### config.mk
export PLATFORM = ihp-sg13g2
export DESIGN_NAME = pipeline_hazard_ctrl
export DESIGN_NICKNAME = d
export VERILOG_FILES = /design/src/rtl/hazard_pkg.sv /design/src/rtl/forwarding_unit.sv /design/src/rtl/pipeline_hazard_ctrl.sv
export SDC_FILE = /design/constraint.sdc
export NUM_CORES = 1
export LEC_CHECK = 0
export ABC_AREA = 0
export ABC_CLOCK_PERIOD_IN_PS = 1050
export BUFFER_PORTS_ARGS = -buffer_cell sg13g2_buf_2
export CORE_AREA = 20 20 83 86
export CTS_CLUSTER_SIZE = 5
export DETAILED_ROUTE_END_ITERATION = 16
export DIE_AREA = 0 0 103 106
export PLACE_DENSITY = 0.66
export SETUP_SLACK_MARGIN = 0.2
export SLEW_MARGIN = 25
export SYNTH_ARGS = -nofsm -noshare
export SYNTH_HDL_FRONTEND = slang
export SYNTH_HIERARCHICAL = 1
export SYNTH_SLANG_ARGS = --single-unit
### constraint.sdc
create_clock -name clk -period 1.05 [get_ports clk]
set_input_delay 0.1575 -clock clk [delete_from_list [all_inputs] [get_ports clk]]
set_output_delay 0.1575 -clock clk [all_outputs]
set_load 0.01 [all_outputs]
### src/rtl/hazard_pkg.sv
// ============================================================================
// hazard_pkg : shared FSM encoding, zero-register default and forward selects
// Rev 1.0
// ============================================================================
`default_nettype none

package hazard_pkg;

  typedef enum logic [1:0] {
    ST_RUN     = 2'd0,
    ST_LDUSE   = 2'd1,
    ST_MEMWAIT = 2'd2
  } state_t;

  localparam int ZERO_REG_DEFAULT = 31;

  localparam logic [1:0] FWD_REG = 2'b00;
  localparam logic [1:0] FWD_WB  = 2'b01;
  localparam logic [1:0] FWD_MEM = 2'b10;

  // MEM stage holds the youngest value, so it wins over WB.
  function automatic logic [1:0] fwd_sel(
    input logic       mem_we,
    input logic [4:0] mem_rd,
    input logic       wb_we,
    input logic [4:0] wb_rd,
    input logic [4:0] src,
    input logic [4:0] zero_reg
  );
    if (mem_we && (mem_rd != zero_reg) && (mem_rd == src)) begin
      return FWD_MEM;
    end else if (wb_we && (wb_rd != zero_reg) && (wb_rd == src)) begin
      return FWD_WB;
    end else begin
      return FWD_REG;
    end
  endfunction

endpackage

`default_nettype wire

### src/rtl/forwarding_unit.sv
// ============================================================================
// forwarding_unit : combinational ALU operand source select (MEM > WB > REG)
// Rev 1.0
// ============================================================================
`default_nettype none

module forwarding_unit
  import hazard_pkg::*;
#(
  parameter int ZERO_REG = ZERO_REG_DEFAULT
) (
  input  logic       i_mem_reg_write,
  input  logic [4:0] i_mem_rd,
  input  logic       i_wb_reg_write,
  input  logic [4:0] i_wb_rd,
  input  logic [4:0] i_ex_rn1,
  input  logic [4:0] i_ex_rn2,
  output logic [1:0] o_forward_a,
  output logic [1:0] o_forward_b
);

  localparam logic [4:0] C_ZERO = 5'(ZERO_REG);

  assign o_forward_a = fwd_sel(i_mem_reg_write, i_mem_rd, i_wb_reg_write, i_wb_rd, i_ex_rn1, C_ZERO);
  assign o_forward_b = fwd_sel(i_mem_reg_write, i_mem_rd, i_wb_reg_write, i_wb_rd, i_ex_rn2, C_ZERO);

endmodule

`default_nettype wire

### src/rtl/pipeline_hazard_ctrl.sv
// ============================================================================
// pipeline_hazard_ctrl : load-use stall, branch flush and memory-wait freeze
// control with operand forwarding. Optional macro HAZARD_PERF_CNT_EN adds
// StallCount/FlushCount performance counters.
// Rev 1.0
// ============================================================================
`default_nettype none

module pipeline_hazard_ctrl
  import hazard_pkg::*;
#(
  parameter int LOAD_STALL = 1,
  parameter int ZERO_REG   = ZERO_REG_DEFAULT
) (
  input  logic        clk,
  input  logic        reset,
  input  logic        IDValid,
  input  logic [4:0]  IDRn1,
  input  logic [4:0]  IDRn2,
  input  logic        EXMemRead,
  input  logic [4:0]  EXRd,
  input  logic [4:0]  EXRn1,
  input  logic [4:0]  EXRn2,
  input  logic        MEMRegWrite,
  input  logic [4:0]  MEMRd,
  input  logic        WBRegWrite,
  input  logic [4:0]  WBRd,
  input  logic        PCSrc,
  input  logic        DMemBusy,
  output logic        PCWrite,
  output logic        IFIDWrite,
  output logic        IDEXBubble,
  output logic        IFIDFlush,
  output logic        IDEXFlush,
  output logic        PipeFreeze,
  output logic [1:0]  ForwardA,
  output logic [1:0]  ForwardB
`ifdef HAZARD_PERF_CNT_EN
  ,
  output logic [31:0] StallCount,
  output logic [31:0] FlushCount
`endif
);

  localparam logic [4:0] C_ZERO       = 5'(ZERO_REG);
  localparam logic [1:0] C_STALL_INIT = 2'(LOAD_STALL - 1);

  state_t     r_state;
  logic [1:0] r_stall_cnt;

  state_t     w_eff_state;
  state_t     w_next_state;
  logic [1:0] w_next_cnt;
  logic       w_hazard;
  logic       w_pcwrite, w_ifidwrite, w_bubble, w_ifidflush, w_idexflush, w_freeze;

  assign w_hazard = IDValid & EXMemRead & (EXRd != C_ZERO) & ((EXRd == IDRn1) | (EXRd == IDRn2));

  // Leaving MEMWAIT applies the resumed state's rules in the same cycle.
  always_comb begin
    w_eff_state = r_state;
    if (r_state == ST_MEMWAIT) begin
      w_eff_state = (r_stall_cnt != 2'd0) ? ST_LDUSE : ST_RUN;
    end
  end

  always_comb begin
    w_pcwrite    = 1'b1;
    w_ifidwrite  = 1'b1;
    w_bubble     = 1'b0;
    w_ifidflush  = 1'b0;
    w_idexflush  = 1'b0;
    w_freeze     = 1'b0;
    w_next_state = ST_RUN;
    w_next_cnt   = r_stall_cnt;
    if (DMemBusy) begin
      w_freeze     = 1'b1;
      w_pcwrite    = 1'b0;
      w_ifidwrite  = 1'b0;
      w_next_state = ST_MEMWAIT;
    end else if (PCSrc) begin
      w_ifidflush  = 1'b1;
      w_idexflush  = 1'b1;
      w_next_cnt   = 2'd0;
    end else if (w_eff_state == ST_LDUSE) begin
      w_pcwrite    = 1'b0;
      w_ifidwrite  = 1'b0;
      w_bubble     = 1'b1;
      w_next_cnt   = r_stall_cnt - 2'd1;
      w_next_state = (r_stall_cnt == 2'd1) ? ST_RUN : ST_LDUSE;
    end else if (w_hazard) begin
      w_pcwrite    = 1'b0;
      w_ifidwrite  = 1'b0;
      w_bubble     = 1'b1;
      if (LOAD_STALL > 1) begin
        w_next_state = ST_LDUSE;
        w_next_cnt   = C_STALL_INIT;
      end else begin
        w_next_cnt   = 2'd0;
      end
    end
  end

  always_ff @(posedge clk or posedge reset) begin
    if (reset) begin
      r_state     <= ST_RUN;
      r_stall_cnt <= 2'd0;
    end else begin
      r_state     <= w_next_state;
      r_stall_cnt <= w_next_cnt;
    end
  end

  // Reset forces the idle RUN outputs without waiting for a clock edge.
  assign PCWrite    = reset | w_pcwrite;
  assign IFIDWrite  = reset | w_ifidwrite;
  assign IDEXBubble = ~reset & w_bubble;
  assign IFIDFlush  = ~reset & w_ifidflush;
  assign IDEXFlush  = ~reset & w_idexflush;
  assign PipeFreeze = ~reset & w_freeze;

  forwarding_unit #(
    .ZERO_REG (ZERO_REG)
  ) u_fwd (
    .i_mem_reg_write (MEMRegWrite),
    .i_mem_rd        (MEMRd),
    .i_wb_reg_write  (WBRegWrite),
    .i_wb_rd         (WBRd),
    .i_ex_rn1        (EXRn1),
    .i_ex_rn2        (EXRn2),
    .o_forward_a     (ForwardA),
    .o_forward_b     (ForwardB)
  );

`ifdef HAZARD_PERF_CNT_EN
  logic [31:0] r_stall_count;
  logic [31:0] r_flush_count;

  always_ff @(posedge clk or posedge reset) begin
    if (reset) begin
      r_stall_count <= 32'd0;
      r_flush_count <= 32'd0;
    end else begin
      r_stall_count <= r_stall_count + {31'd0, IDEXBubble};
      r_flush_count <= r_flush_count + {31'd0, IDEXFlush};
    end
  end

  assign StallCount = r_stall_count;
  assign FlushCount = r_flush_count;
`endif

endmodule

`default_nettype wire

==> summary.md, run 1 <==
| Metric | Value |
|---|---|
| Outcome | `complete, but fails checks` |
| Violated checks | `setup timing` |
| PortBufs | `52` |
| Die outline width | `103 um` |
| Library cell appearing most often on the critical path | `buf_1` |
| RSZ-0062 raised after global routing | `yes` |
| Main combinational cell family by area after synthesis | `XOR/XNOR gates` |
| Sequential share of the synthesized area | `0.1736` |
| Wirelength, routed | `4146 um` |
| Source of the critical timing path | `IDRn2[2]` |
| Ranking of synthesized cells by area | `xor2_1 26%, dfrbpq_1 17%, xnor2_1 13%, nor3_1 5.6%, o21ai_1 5.6%` |
| Global-route track usage on Metal3 | `0.08822` |
| Xor-xnor portion of the synthesized cell area | `0.3859` |
| Cell count after synthesis | `88` |
| Via density per instance | `5.354` |
| Routability-driven placement congestion ratio | `0.6091` |
| Global-route wire length before repair | `6184 um` |
| Total iterations of the first detailed-routing run | `4` |
| Commonest non-fill, non-tap cell in the layout | `buf_2` |
| Worst min-delay path class | `in -> reg` |
| Standard cell area after detailed placement | `0.001635 sq mm` |
| Library cell occupying the most area in the post-synthesis netlist | `xor2_1` |
| Synthesized net count | `131` |
| Hold worst-path end | `r_stall_cnt[1]` |
| Number of tap instances | `0` |
| Worst Path Arrival | `1080 ps` |
| Least-Margin Pin Slew | `192.1 ps` |
| Maximum frequency from static timing analysis | `0.9456 GHz` |
| Per-instance average area after synthesis | `12.82 sq um` |
| Slowest stage delay, CP | `110 ps` |
| Total number of placement rows | `16` |
| Count of final setup violators | `1` |
| Peak VDD IR | `1.208 mV` |
| Die Span Y | `106 um` |
| Most utilized layer in the global route result | `Metal2` |
| Post-CTS clock slew at the launch and capture registers of the worst setup and hold paths | `30 ps` |
| Class of the most critical setup path | `in -> reg` |
| Post-DRT Antenna Nets | `0` |
| CTS tree | `built` |
| Critical Path RT | `1070 ps` |
| Final total power | `783.6 uW` |
| Total vias in the final route | `862` |
| Worst reg2reg path depth | `6` |
| Yosys warning count | `4` |
| R2r setup slk | `80 ps` |
| Share of the synthesized area in compound gates (AO/OA/AOI/OAI) | `0.1222` |
| CP Cell Sequence | `buf_16 -> xor2_1 -> nor3_2 -> a22oi_1 -> buf_1 -> buf_1 -> buf_1 -> buf_1 -> buf_1 -> buf_1 -> o21ai_1 -> o21ai_1` |
| Metal2 Track Usage GR | `0.1324` |
| Number of max-slew violations in the final report | `0` |
| Worst hold-check slack | `213.6 ps` |
| Power density of the placed cells | `356.0 mW/mm^2` |
| Total clock buffers created by CTS | `3` |
| Num Clock Sinks | `4` |
| Initial antenna violation count | `0` |
| Maximum level of the CTS H-tree | `1` |
| Static power due to leakage | `0.1199 uW` |
| Die outline area | `0.01092 sq mm` |
| Final HPWL from detailed placement | `3233 um` |
| Post-synthesis cell type count | `20` |
| Synth-to-layout area growth | `95.02%` |
| Fillers | `210` |
| Placeable Area | `0.003774 sq mm` |
| Final critical-path required period | `1058 ps` |
| Setup TNS | `-7.563 ps` |
| Quantity of hold-fixing buffers added after cts | `0` |
| Worst reg2reg endpoint | `r_stall_cnt[1]` |
| Area of the mapped netlist | `0.001129 sq mm` |
| Detailed router's first-iteration violation count | `27` |
| Maximum clock insertion buffer count | `2` |
| Worst slew margin relative to its limit | `0.9234` |
| Startpoint type of the worst setup path | `input port` |
| Buffer and inverter count on the worst path | `7` |
| Overflow after GRT | `0` |
| Worst-path fanout max | `2` |
| Share of synthesized area spent on multiplexers | `0` |
| Initial core utilization | `0.2990` |
| Net total in the final layout | `206` |
| Period utilisation layout | `1.007` |
| Critical path endpoint category | `flop` |
| Max-fanout violation count | `0` |
| Num ports | `53` |
| Minimum setup slack in the final design | `-7.563 ps` |
| Number of failing hold endpoints at the final stage | `0` |
| Hold Path Cell Cnt | `2` |
| Hold path startpoint | `PCSrc` |
| Placed insts | `144` |
| Clock Tree Root | `buf_2` |
| Number of global-route vias before repair | `947` |
| Total global-route track usage | `0.05356` |
| Family with the most delay on the worst path | `buffers and inverters` |
| Yosys reg bits | `4` |
| Slowest stage cell on the critical path | `xor2_1` |
| Layout cell share with drive strength beyond 1 | `0.4410` |
| Commonest cells after routing, fill and taps aside | `41 x buf_2, 20 x xor2_1, 18 x buf_1` |
| Worst flop-to-flop path startpoint | `r_stall_cnt[0]` |
| Wire length per cell after detailed routing | `25.75 um` |
| Finished Cell Area | `0.002201 sq mm` |
| Area fraction of the dominant cell type after synthesis | `0.2572` |
| Largest net degree at the start of global routing | `7` |
| Total DRC errors in the routed layout | `0` |
| Final antenna diode count | `0` |
| Fin Clk Skew | `2.593 ps` |
| Number of maximum-capacitance violations | `0` |
| Finished Layout Cells | `161` |
| Basic-gate share of the synthesized area counting and, or, nand and nor cells | `0.2765` |
| Insertion delay of the later-clocked pin in the worst-skew pair | `140 ps` |
| GR Util Metal4 | `0` |
| Depth of the critical timing path with buffers and inverters included | `12` |
## flip-flops by register name, summed over array words and instances, names as in the netlist
register,flops
r_stall_cnt,2
r_state,2
## worst reg2reg max path, delay by kind of cell, from the launching register on
kind,cells,stage delay (ps)
AND/OR/NAND/NOR,2,250
AO/OA/AOI/OAI,3,270
buffers and inverters,1,110
flip-flops,1,200
## power breakdown
part | internal [uW] | total, uW | switching [uW]
combinational | 236 | 409 | 173
sequential | 257 | 279 | 22.6
clock | 55.7 | 94.8 | 39.0
total | 548 | 784 | 235
## how the worst max path moves through the flow
stage,to
after floorplan,PCWrite
after global placement,IDEXBubble
after detailed placement,IDEXBubble
after CTS,IDEXBubble
after global routing,r_stall_cnt[1]
final,r_stall_cnt[1]
## logic make-up after synthesis
logic type | after synthesis
and+or+nand+nor | 32
xor gates and xnor gates | 30
AOI/OAI and AO/OA | 14
buffers and inverters | 8
DFF | 4
## final cells by class
cell class,instances,area [sq um],area share
Clock buffer,3,27.22,0.01237
Multi-Input combinational cell,76,959.8,0.4361
Inverter,6,32.66,0.01484
Timing Repair Buffer,72,983.4,0.4468
Sequential cell,4,197.8,0.08986
## synthesized netlist by cell type
library cell	number
nand4_1	4
dfrbpq_1	4
o21ai_1	7
nor4_1	4
nand3_1	5
nor2_1	3
or2_1	1
nor2b_1	3
nand2_1	1
a22oi_1	1
nor3_1	7
and2_1	2
a21o_1	1
xor2_1	20
a21oi_1	4
nor3_2	2
xnor2_1	10
inv_1	6
buf_1	2
a21oi_2	1
## per-layer routing
| metal | vias to the layer above | routed length [um] |
|---|---|---|
| Metal2 | 389 | 2211 |
| Metal5 | - | 0 |
| Metal4 | 0 | 102 |
| Metal1 | 455 | - |
| Metal3 | 18 | 1831 |
## per-stage QoR
step                utilization  setup slack [ps]
floorplan                     -             102.3
global placement         0.4332            -45.70
detailed placement       0.4332            -49.37
CTS                      0.5558            -9.575
global route             0.5832            -91.29
finish                   0.5832            -7.563
## what timing repair did
action,4_1_cts,5_1_grt
setup buffers,10,4
endpoints found under the setup margin,9,9
pin swaps,24,13
resized for setup,26,7
Note: power is estimated with default switching activity, not from simulation.
==> run 2: changes to the inputs <==
Settings changed: PLACE_DENSITY 0.66 to 0.65, SYNTH_HIERARCHICAL 1 to unset.
==> summary.md, run 2 <==
| Metric | Value |
|---|---|
| Quantity of hold-fixing buffers added after cts | `0` |
| Static power due to leakage | `0.1165 uW` |
| CTS tree | `built` |
| Peak VDD IR | `2.303 mV` |
| Total iterations of the first detailed-routing run | `4` |
| Initial antenna violation count | `0` |
| Most used standard cell by instance count after synthesis | `xor2_1` |
| Power density of the placed cells | `345.9 mW/mm^2` |
| Period utilisation layout | `1.019` |
| Core Util, Final | `0.6351` |
| Wire length per cell after detailed routing | `29.04 um` |
| Die outline area | `0.01092 sq mm` |
| Initial core utilization | `0.2937` |
| Number of maximum-capacitance violations | `0` |
| Registers with the most flip-flops | `r_stall_cnt (2), r_state (2)` |
| Maximum clock insertion buffer count | `2` |
| Synthesized net count | `128` |
| Violated checks | `setup timing` |
| Max-fanout violation count | `0` |
| Die Span Y | `106 um` |
| Synth-to-layout area growth | `116.2%` |
| Minimum setup slack in the final design | `-19.75 ps` |
| Detailed router's first-iteration violation count | `39` |
| RSZ-0062 raised after global routing | `yes` |
| Cell count after synthesis | `85` |
| Global-route wire length before repair | `6393 um` |
| Fillers | `180` |
| R2r setup slk | `140 ps` |
| Outcome | `complete, but fails checks` |
| Wirelength, routed | `4676 um` |
| Final HPWL from detailed placement | `3320 um` |
| Yosys reg bits | `4` |
| Per-instance average area after synthesis | `13.04 sq um` |
| Num ports | `53` |
| Library cell appearing most often on the critical path | `buf_2` |
| Number of tap instances | `0` |
| Worst slew margin relative to its limit | `0.9405` |
| Maximum frequency from static timing analysis | `0.9348 GHz` |
| Post-CTS clock slew at the launch and capture registers of the worst setup and hold paths | `30 ps` |
| PortBufs | `52` |
| Amount of wire on Metal3 after detailed routing | `1848 um` |
| Final critical-path required period | `1070 ps` |
| Number of global-route vias before repair | `854` |
| Post-synthesis cell type count | `20` |
| Net total in the final layout | `206` |
| Final antenna diode count | `0` |
| Maximum level of the CTS H-tree | `1` |
| Total DRC errors in the routed layout | `0` |
| Layout cell share with drive strength beyond 1 | `0.4472` |
| Least-Margin Pin Slew | `149.1 ps` |
| Critical Path RT | `890 ps` |
| Total global-route track usage | `0.05577` |
| Buffer and inverter count on the worst path | `3` |
| Total vias in the final route | `886` |
| Total clock buffers created by CTS | `3` |
| Startpoint type of the worst setup path | `input port` |
| Library cell occupying the most area in the post-synthesis netlist | `xor2_1` |
| Slowest stage delay, CP | `130 ps` |
| Length of routed wiring on Metal2 | `2725 um` |
| Prevailing post-synth register cell | `dfrbpq_1` |
| Fin Clk Skew | `2.504 ps` |
| Class of the most critical setup path | `in -> out` |
| Leading cell types by count after synthesis | `24 x xor2_1, 6 x inv_1, 6 x o21ai_1, 6 x xnor2_1` |
| Clock Tree Root | `buf_2` |
| Standard cell area after detailed placement | `0.001684 sq mm` |
| Num Clock Sinks | `4` |
| Commonest non-fill, non-tap cell in the layout | `buf_2` |
| Area fraction of the dominant cell type after synthesis | `0.3143` |
| Total number of placement rows | `16` |
| Via density per instance | `5.503` |
| Multi-input gate area | `930.8 sq um` |
| Placeable Area | `0.003774 sq mm` |
| Routability-driven placement congestion ratio | `0.6092` |
| Overflow after GRT | `0` |
| Critical path endpoint category | `output pin` |
| Sequential Area | `197.8 sq um` |
| Die outline width | `103 um` |
| Finished Cell Area | `0.002397 sq mm` |
| CP Cell Sequence | `buf_8 -> xor2_1 -> nor3_2 -> a22oi_1 -> o21ai_1 -> buf_2 -> a21oi_2 -> buf_2` |
| Post-DRT Antenna Nets | `0` |
| Yosys warning count | `1` |
| Worst Path Arrival | `910 ps` |
| Worst min-delay path class | `in -> reg` |
| Number of failing hold endpoints at the final stage | `0` |
| Metal4 WL | `102 um` |
| Insertion delay of the later-clocked pin in the worst-skew pair | `140 ps` |
| Slowest stage cell on the critical path | `o21ai_1` |
| Ranking of synthesized cells by area | `xor2_1 31%, dfrbpq_1 18%, xnor2_1 7.9%, nor4_1 4.9%, o21ai_1 4.9%` |
| Sequential share of the synthesized area | `0.1768` |
| Area of the mapped netlist | `0.001109 sq mm` |
| Family with the most delay on the worst path | `compound AO/OA/AOI/OAI gates` |
| Number of max-slew violations in the final report | `0` |
| Commonest cells after routing, fill and taps aside | `38 x buf_2, 24 x xor2_1, 18 x buf_1` |
| Largest net degree at the start of global routing | `9` |
| Worst-path fanout max | `2` |
| Count of final setup violators | `3` |
[run 2: cell types whose count changed after synthesis, sizes merged, moves of 3 or more]
cell	before	now
nor3	9	6
xor2	20	24
a21oi	5	2
xnor2	10	6
[run 2: area by class of cell]
type,count,area share
repair buffers,75,0.5034
clock buffers,3,0.01136
inverters,6,0.01438
multi-input cells,73,0.3883
flip-flops and latches,4,0.08251
[run 2: worst paths after layout]
check | endpoint | depth (start not counted) | startpoint
worst max-delay path | PCWrite | 8 | IDRn1[4]
worst min-delay path | r_state[1] | 1 | DMemBusy
worst max register to register | r_stall_cnt[1] | 7 | r_stall_cnt[0]
worst min register to register | r_stall_cnt[1] | 2 | r_stall_cnt[1]
max in group asynchronous | r_state[0] | 2 | reset
min in group asynchronous | r_stall_cnt[0] | 2 | reset
[run 2: metrics by stage]
step | power [uW] | cells | TNS, ps | hold slack (ps) | setup slack [ps]
floorplan | 427.8 | 85 | 0 | 189.7 | 103.9
CTS | 760.0 | 156 | -31.89 | 157.9 | -16.13
global route | 871.0 | 161 | -262.9 | 150.5 | -74.89
finish | 829.1 | 161 | -57.68 | 157.2 | -19.75
global placement | 566.1 | 144 | -36.60 | 300.0 | -18.41
detailed placement | 577.7 | 144 | -64.60 | 304.9 | -32.21
[run 2: timing repair]
item	4_1_cts	5_1_grt
endpoints found under the setup margin	9	9
resized for setup	28	12
setup buffers	9	5
pin swaps	23	17
[run 2: power breakdown]
part           internal, uW  switching, uW  total (uW)
Clock                  55.6           37.5        93.2
Combinational           282            189         471
Sequential              254           11.8         265
Total                   591            238         829
[run 2: routing by layer]
metal	share of wire	GRT usage
Metal5	0	0
Metal2	0.58	0.1545
Metal3	0.40	0.07604
Metal4	0.022	0.005517
[run 2: cells by family (layout without fill, tap and decap cells)]
group,after synthesis,count (layout),synth area share
buffers and inverters,8,84,0.04256
XOR/XNOR,30,30,0.3928
AND/OR/NAND/NOR,32,32,0.2930
AO/OA/AOI/OAI,11,11,0.09483
flip-flops,4,4,0.1768
[run 2: worst reg2reg max path: cells and delay by family, from the launching register on]
kind,cells,stage delay (ps)
AOI/OAI and AO/OA,2,170
buffers and inverters,3,210
DFF,1,180
and+or+nand+nor,2,220
==> run 3: changes to the inputs <==
Settings changed: ABC_CLOCK_PERIOD_IN_PS 1050 to 1100, PLACE_DENSITY 0.65 to unset, PLACE_DENSITY_LB_ADDON set to 0.3.
Clock period 1.05 ns to 1.1 ns, I/O delays scaled along.
==> summary.md, run 3 (synthesis gave the netlist of run 2 again) <==
| Metric | Value |
|---|---|
| Outcome | `completed` |
| Total DRC errors in the routed layout | `0` |
| Final critical-path required period | `1076 ps` |
| Fillers | `195` |
| Count of final setup violators | `0` |
| Library cell appearing most often on the critical path | `buf_2` |
| Worst slew margin relative to its limit | `0.9331` |
| Critical path endpoint category | `output pin` |
| Standard cell area after detailed placement | `0.001586 sq mm` |
| Global-route wire length before repair | `5313 um` |
| Commonest non-fill, non-tap cell in the layout | `buf_2` |
| Worst min-delay path class | `in -> reg` |
| Hold Path Cell Cnt | `1` |
| Die outline width | `103 um` |
| Initial antenna violation count | `0` |
| Commonest cells after routing, fill and taps aside | `34 x buf_2, 24 x xor2_1, 12 x buf_16` |
| Overflow after GRT | `0` |
| Placed insts | `137` |
| Num ports | `53` |
| Metal4 WL | `48 um` |
| Amount of wire on Metal3 after detailed routing | `1368 um` |
| Die outline area | `0.01092 sq mm` |
| Number of global-route vias before repair | `760` |
| Number of failing hold endpoints at the final stage | `0` |
| Final antenna diode count | `0` |
| Registers with the most flip-flops | `r_stall_cnt (2), r_state (2)` |
| Slowest stage delay, CP | `130 ps` |
| Peak VDD IR | `1.093 mV` |
| Total iterations of the first detailed-routing run | `4` |
| Setup TNS | `0 ps` |
| Length of routed wiring on Metal2 | `2841 um` |
| Via density per instance | `5.329` |
| Clock Tree Root | `buf_2` |
| Minimum setup slack in the final design | `23.69 ps` |
| Critical Path RT | `940 ps` |
| Maximum clock insertion buffer count | `2` |
| R2r setup slk | `170 ps` |
| Die Span Y | `106 um` |
| Fin Clk Skew | `0.5250 ps` |
| Post-DRT Antenna Nets | `0` |
| Initial core utilization | `0.2937` |
| Number of max-slew violations in the final report | `0` |
| Total number of placement rows | `16` |
| Number of maximum-capacitance violations | `0` |
| Worst Path Arrival | `910 ps` |
| Worst reg2reg path depth | `7` |
| Net total in the final layout | `194` |
| Post-CTS clock slew at the launch and capture registers of the worst setup and hold paths | `30 ps` |
| Wirelength, routed | `4258 um` |
| Total clock buffers created by CTS | `3` |
| Startpoint type of the worst setup path | `input port` |
| Worst-path fanout max | `2` |
| Placeable Area | `0.003774 sq mm` |
| Final total power | `767.8 uW` |
| Total global-route track usage | `0.04653` |
| Routability-driven placement congestion ratio | `0.5724` |
| Finished Layout Cells | `149` |
| PortBufs | `52` |
| Slowest stage cell on the critical path | `o21ai_1` |
| CP Cell Sequence | `buf_8 -> xor2_1 -> nor3_2 -> a22oi_1 -> o21ai_1 -> buf_2 -> a21oi_2 -> buf_2` |
| Class of the most critical setup path | `in -> out` |
| CTS tree | `built` |
| Detailed router's first-iteration violation count | `58` |
| Worst slack after detailed placement | `-6.399 ps` |
| Max-fanout violation count | `0` |
| Insertion delay of the later-clocked pin in the worst-skew pair | `130 ps` |
| Maximum level of the CTS H-tree | `1` |
| Static power due to leakage | `0.1184 uW` |
| Total vias in the final route | `794` |
| Num Clock Sinks | `4` |
| Synth-to-layout area growth | `110.0%` |
| Power density of the placed cells | `329.8 mW/mm^2` |
| Highest metal layer with signal wires | `Metal4` |
| Layout cell share with drive strength beyond 1 | `0.4430` |
| Final HPWL from detailed placement | `3084 um` |
| Wire length per cell after detailed routing | `28.58 um` |
| Largest net degree at the start of global routing | `9` |
| Quantity of hold-fixing buffers added after cts | `0` |
| Finished Cell Area | `0.002328 sq mm` |
| Number of tap instances | `0` |
| Maximum frequency from static timing analysis | `0.9291 GHz` |
| RSZ-0062 raised after global routing | `yes` |
| Period utilisation layout | `0.9785` |
| Least-Margin Pin Slew | `167.6 ps` |
run 3: cell count changes in the layout (fill, tap and decap cells not counted), sizes merged:
cell	previous run	this run
buf	78	66
run 3: per-stage QoR:
step                hold slack, ps    util
floorplan                    197.2       -
global placement             304.7  0.4202
detailed placement           312.0  0.4202
CTS                          170.1  0.5683
global route                 179.1  0.6168
finish                       169.2  0.6168
run 3: final timing paths:
kind | start | to
setup / recovery | IDRn2[1] | PCWrite
hold reg to reg | r_stall_cnt[1] | r_state[0]
min in group asynchronous | reset | r_state[0]
setup reg to reg | r_stall_cnt[1] | r_stall_cnt[1]
max in group asynchronous | reset | r_state[1]
hold / removal | DMemBusy | r_state[1]
run 3: where the power goes:
part | total (uW) | internal, uW | switching [uW]
Sequential | 256 | 244 | 12.1
Clock | 87.2 | 53.1 | 34.1
Combinational | 425 | 263 | 162
Total | 768 | 560 | 208
run 3: final cells by class:
class	instances	area, sq um	share of cell area
repair buffers	63	1150	0.4942
multi-input cells	73	919.9	0.3952
flip-flops and latches	4	197.8	0.08496
inverters	6	32.66	0.01403
clock buffers	3	27.22	0.01169
run 3: metal layers:
layer   GRT usage  vias up
Metal3    0.05695       12
Metal4          0        0
Metal1          -      425
Metal2     0.1425      357
Metal5          0        -
run 3: critical path: cells and delay by family:
kind                      cells  cell delay, ps
buffers and inverters         3             260
AOI/OAI and AO/OA             3             260
xor gates and xnor gates      1             110
and+or+nand+nor               1             110
run 3: timing repair:
item,4_1_cts,5_1_grt
setup endpoints to repair,8,9
cloned,0,0
setup buffers,6,3
pin swaps,26,21
resized for setup,33,10
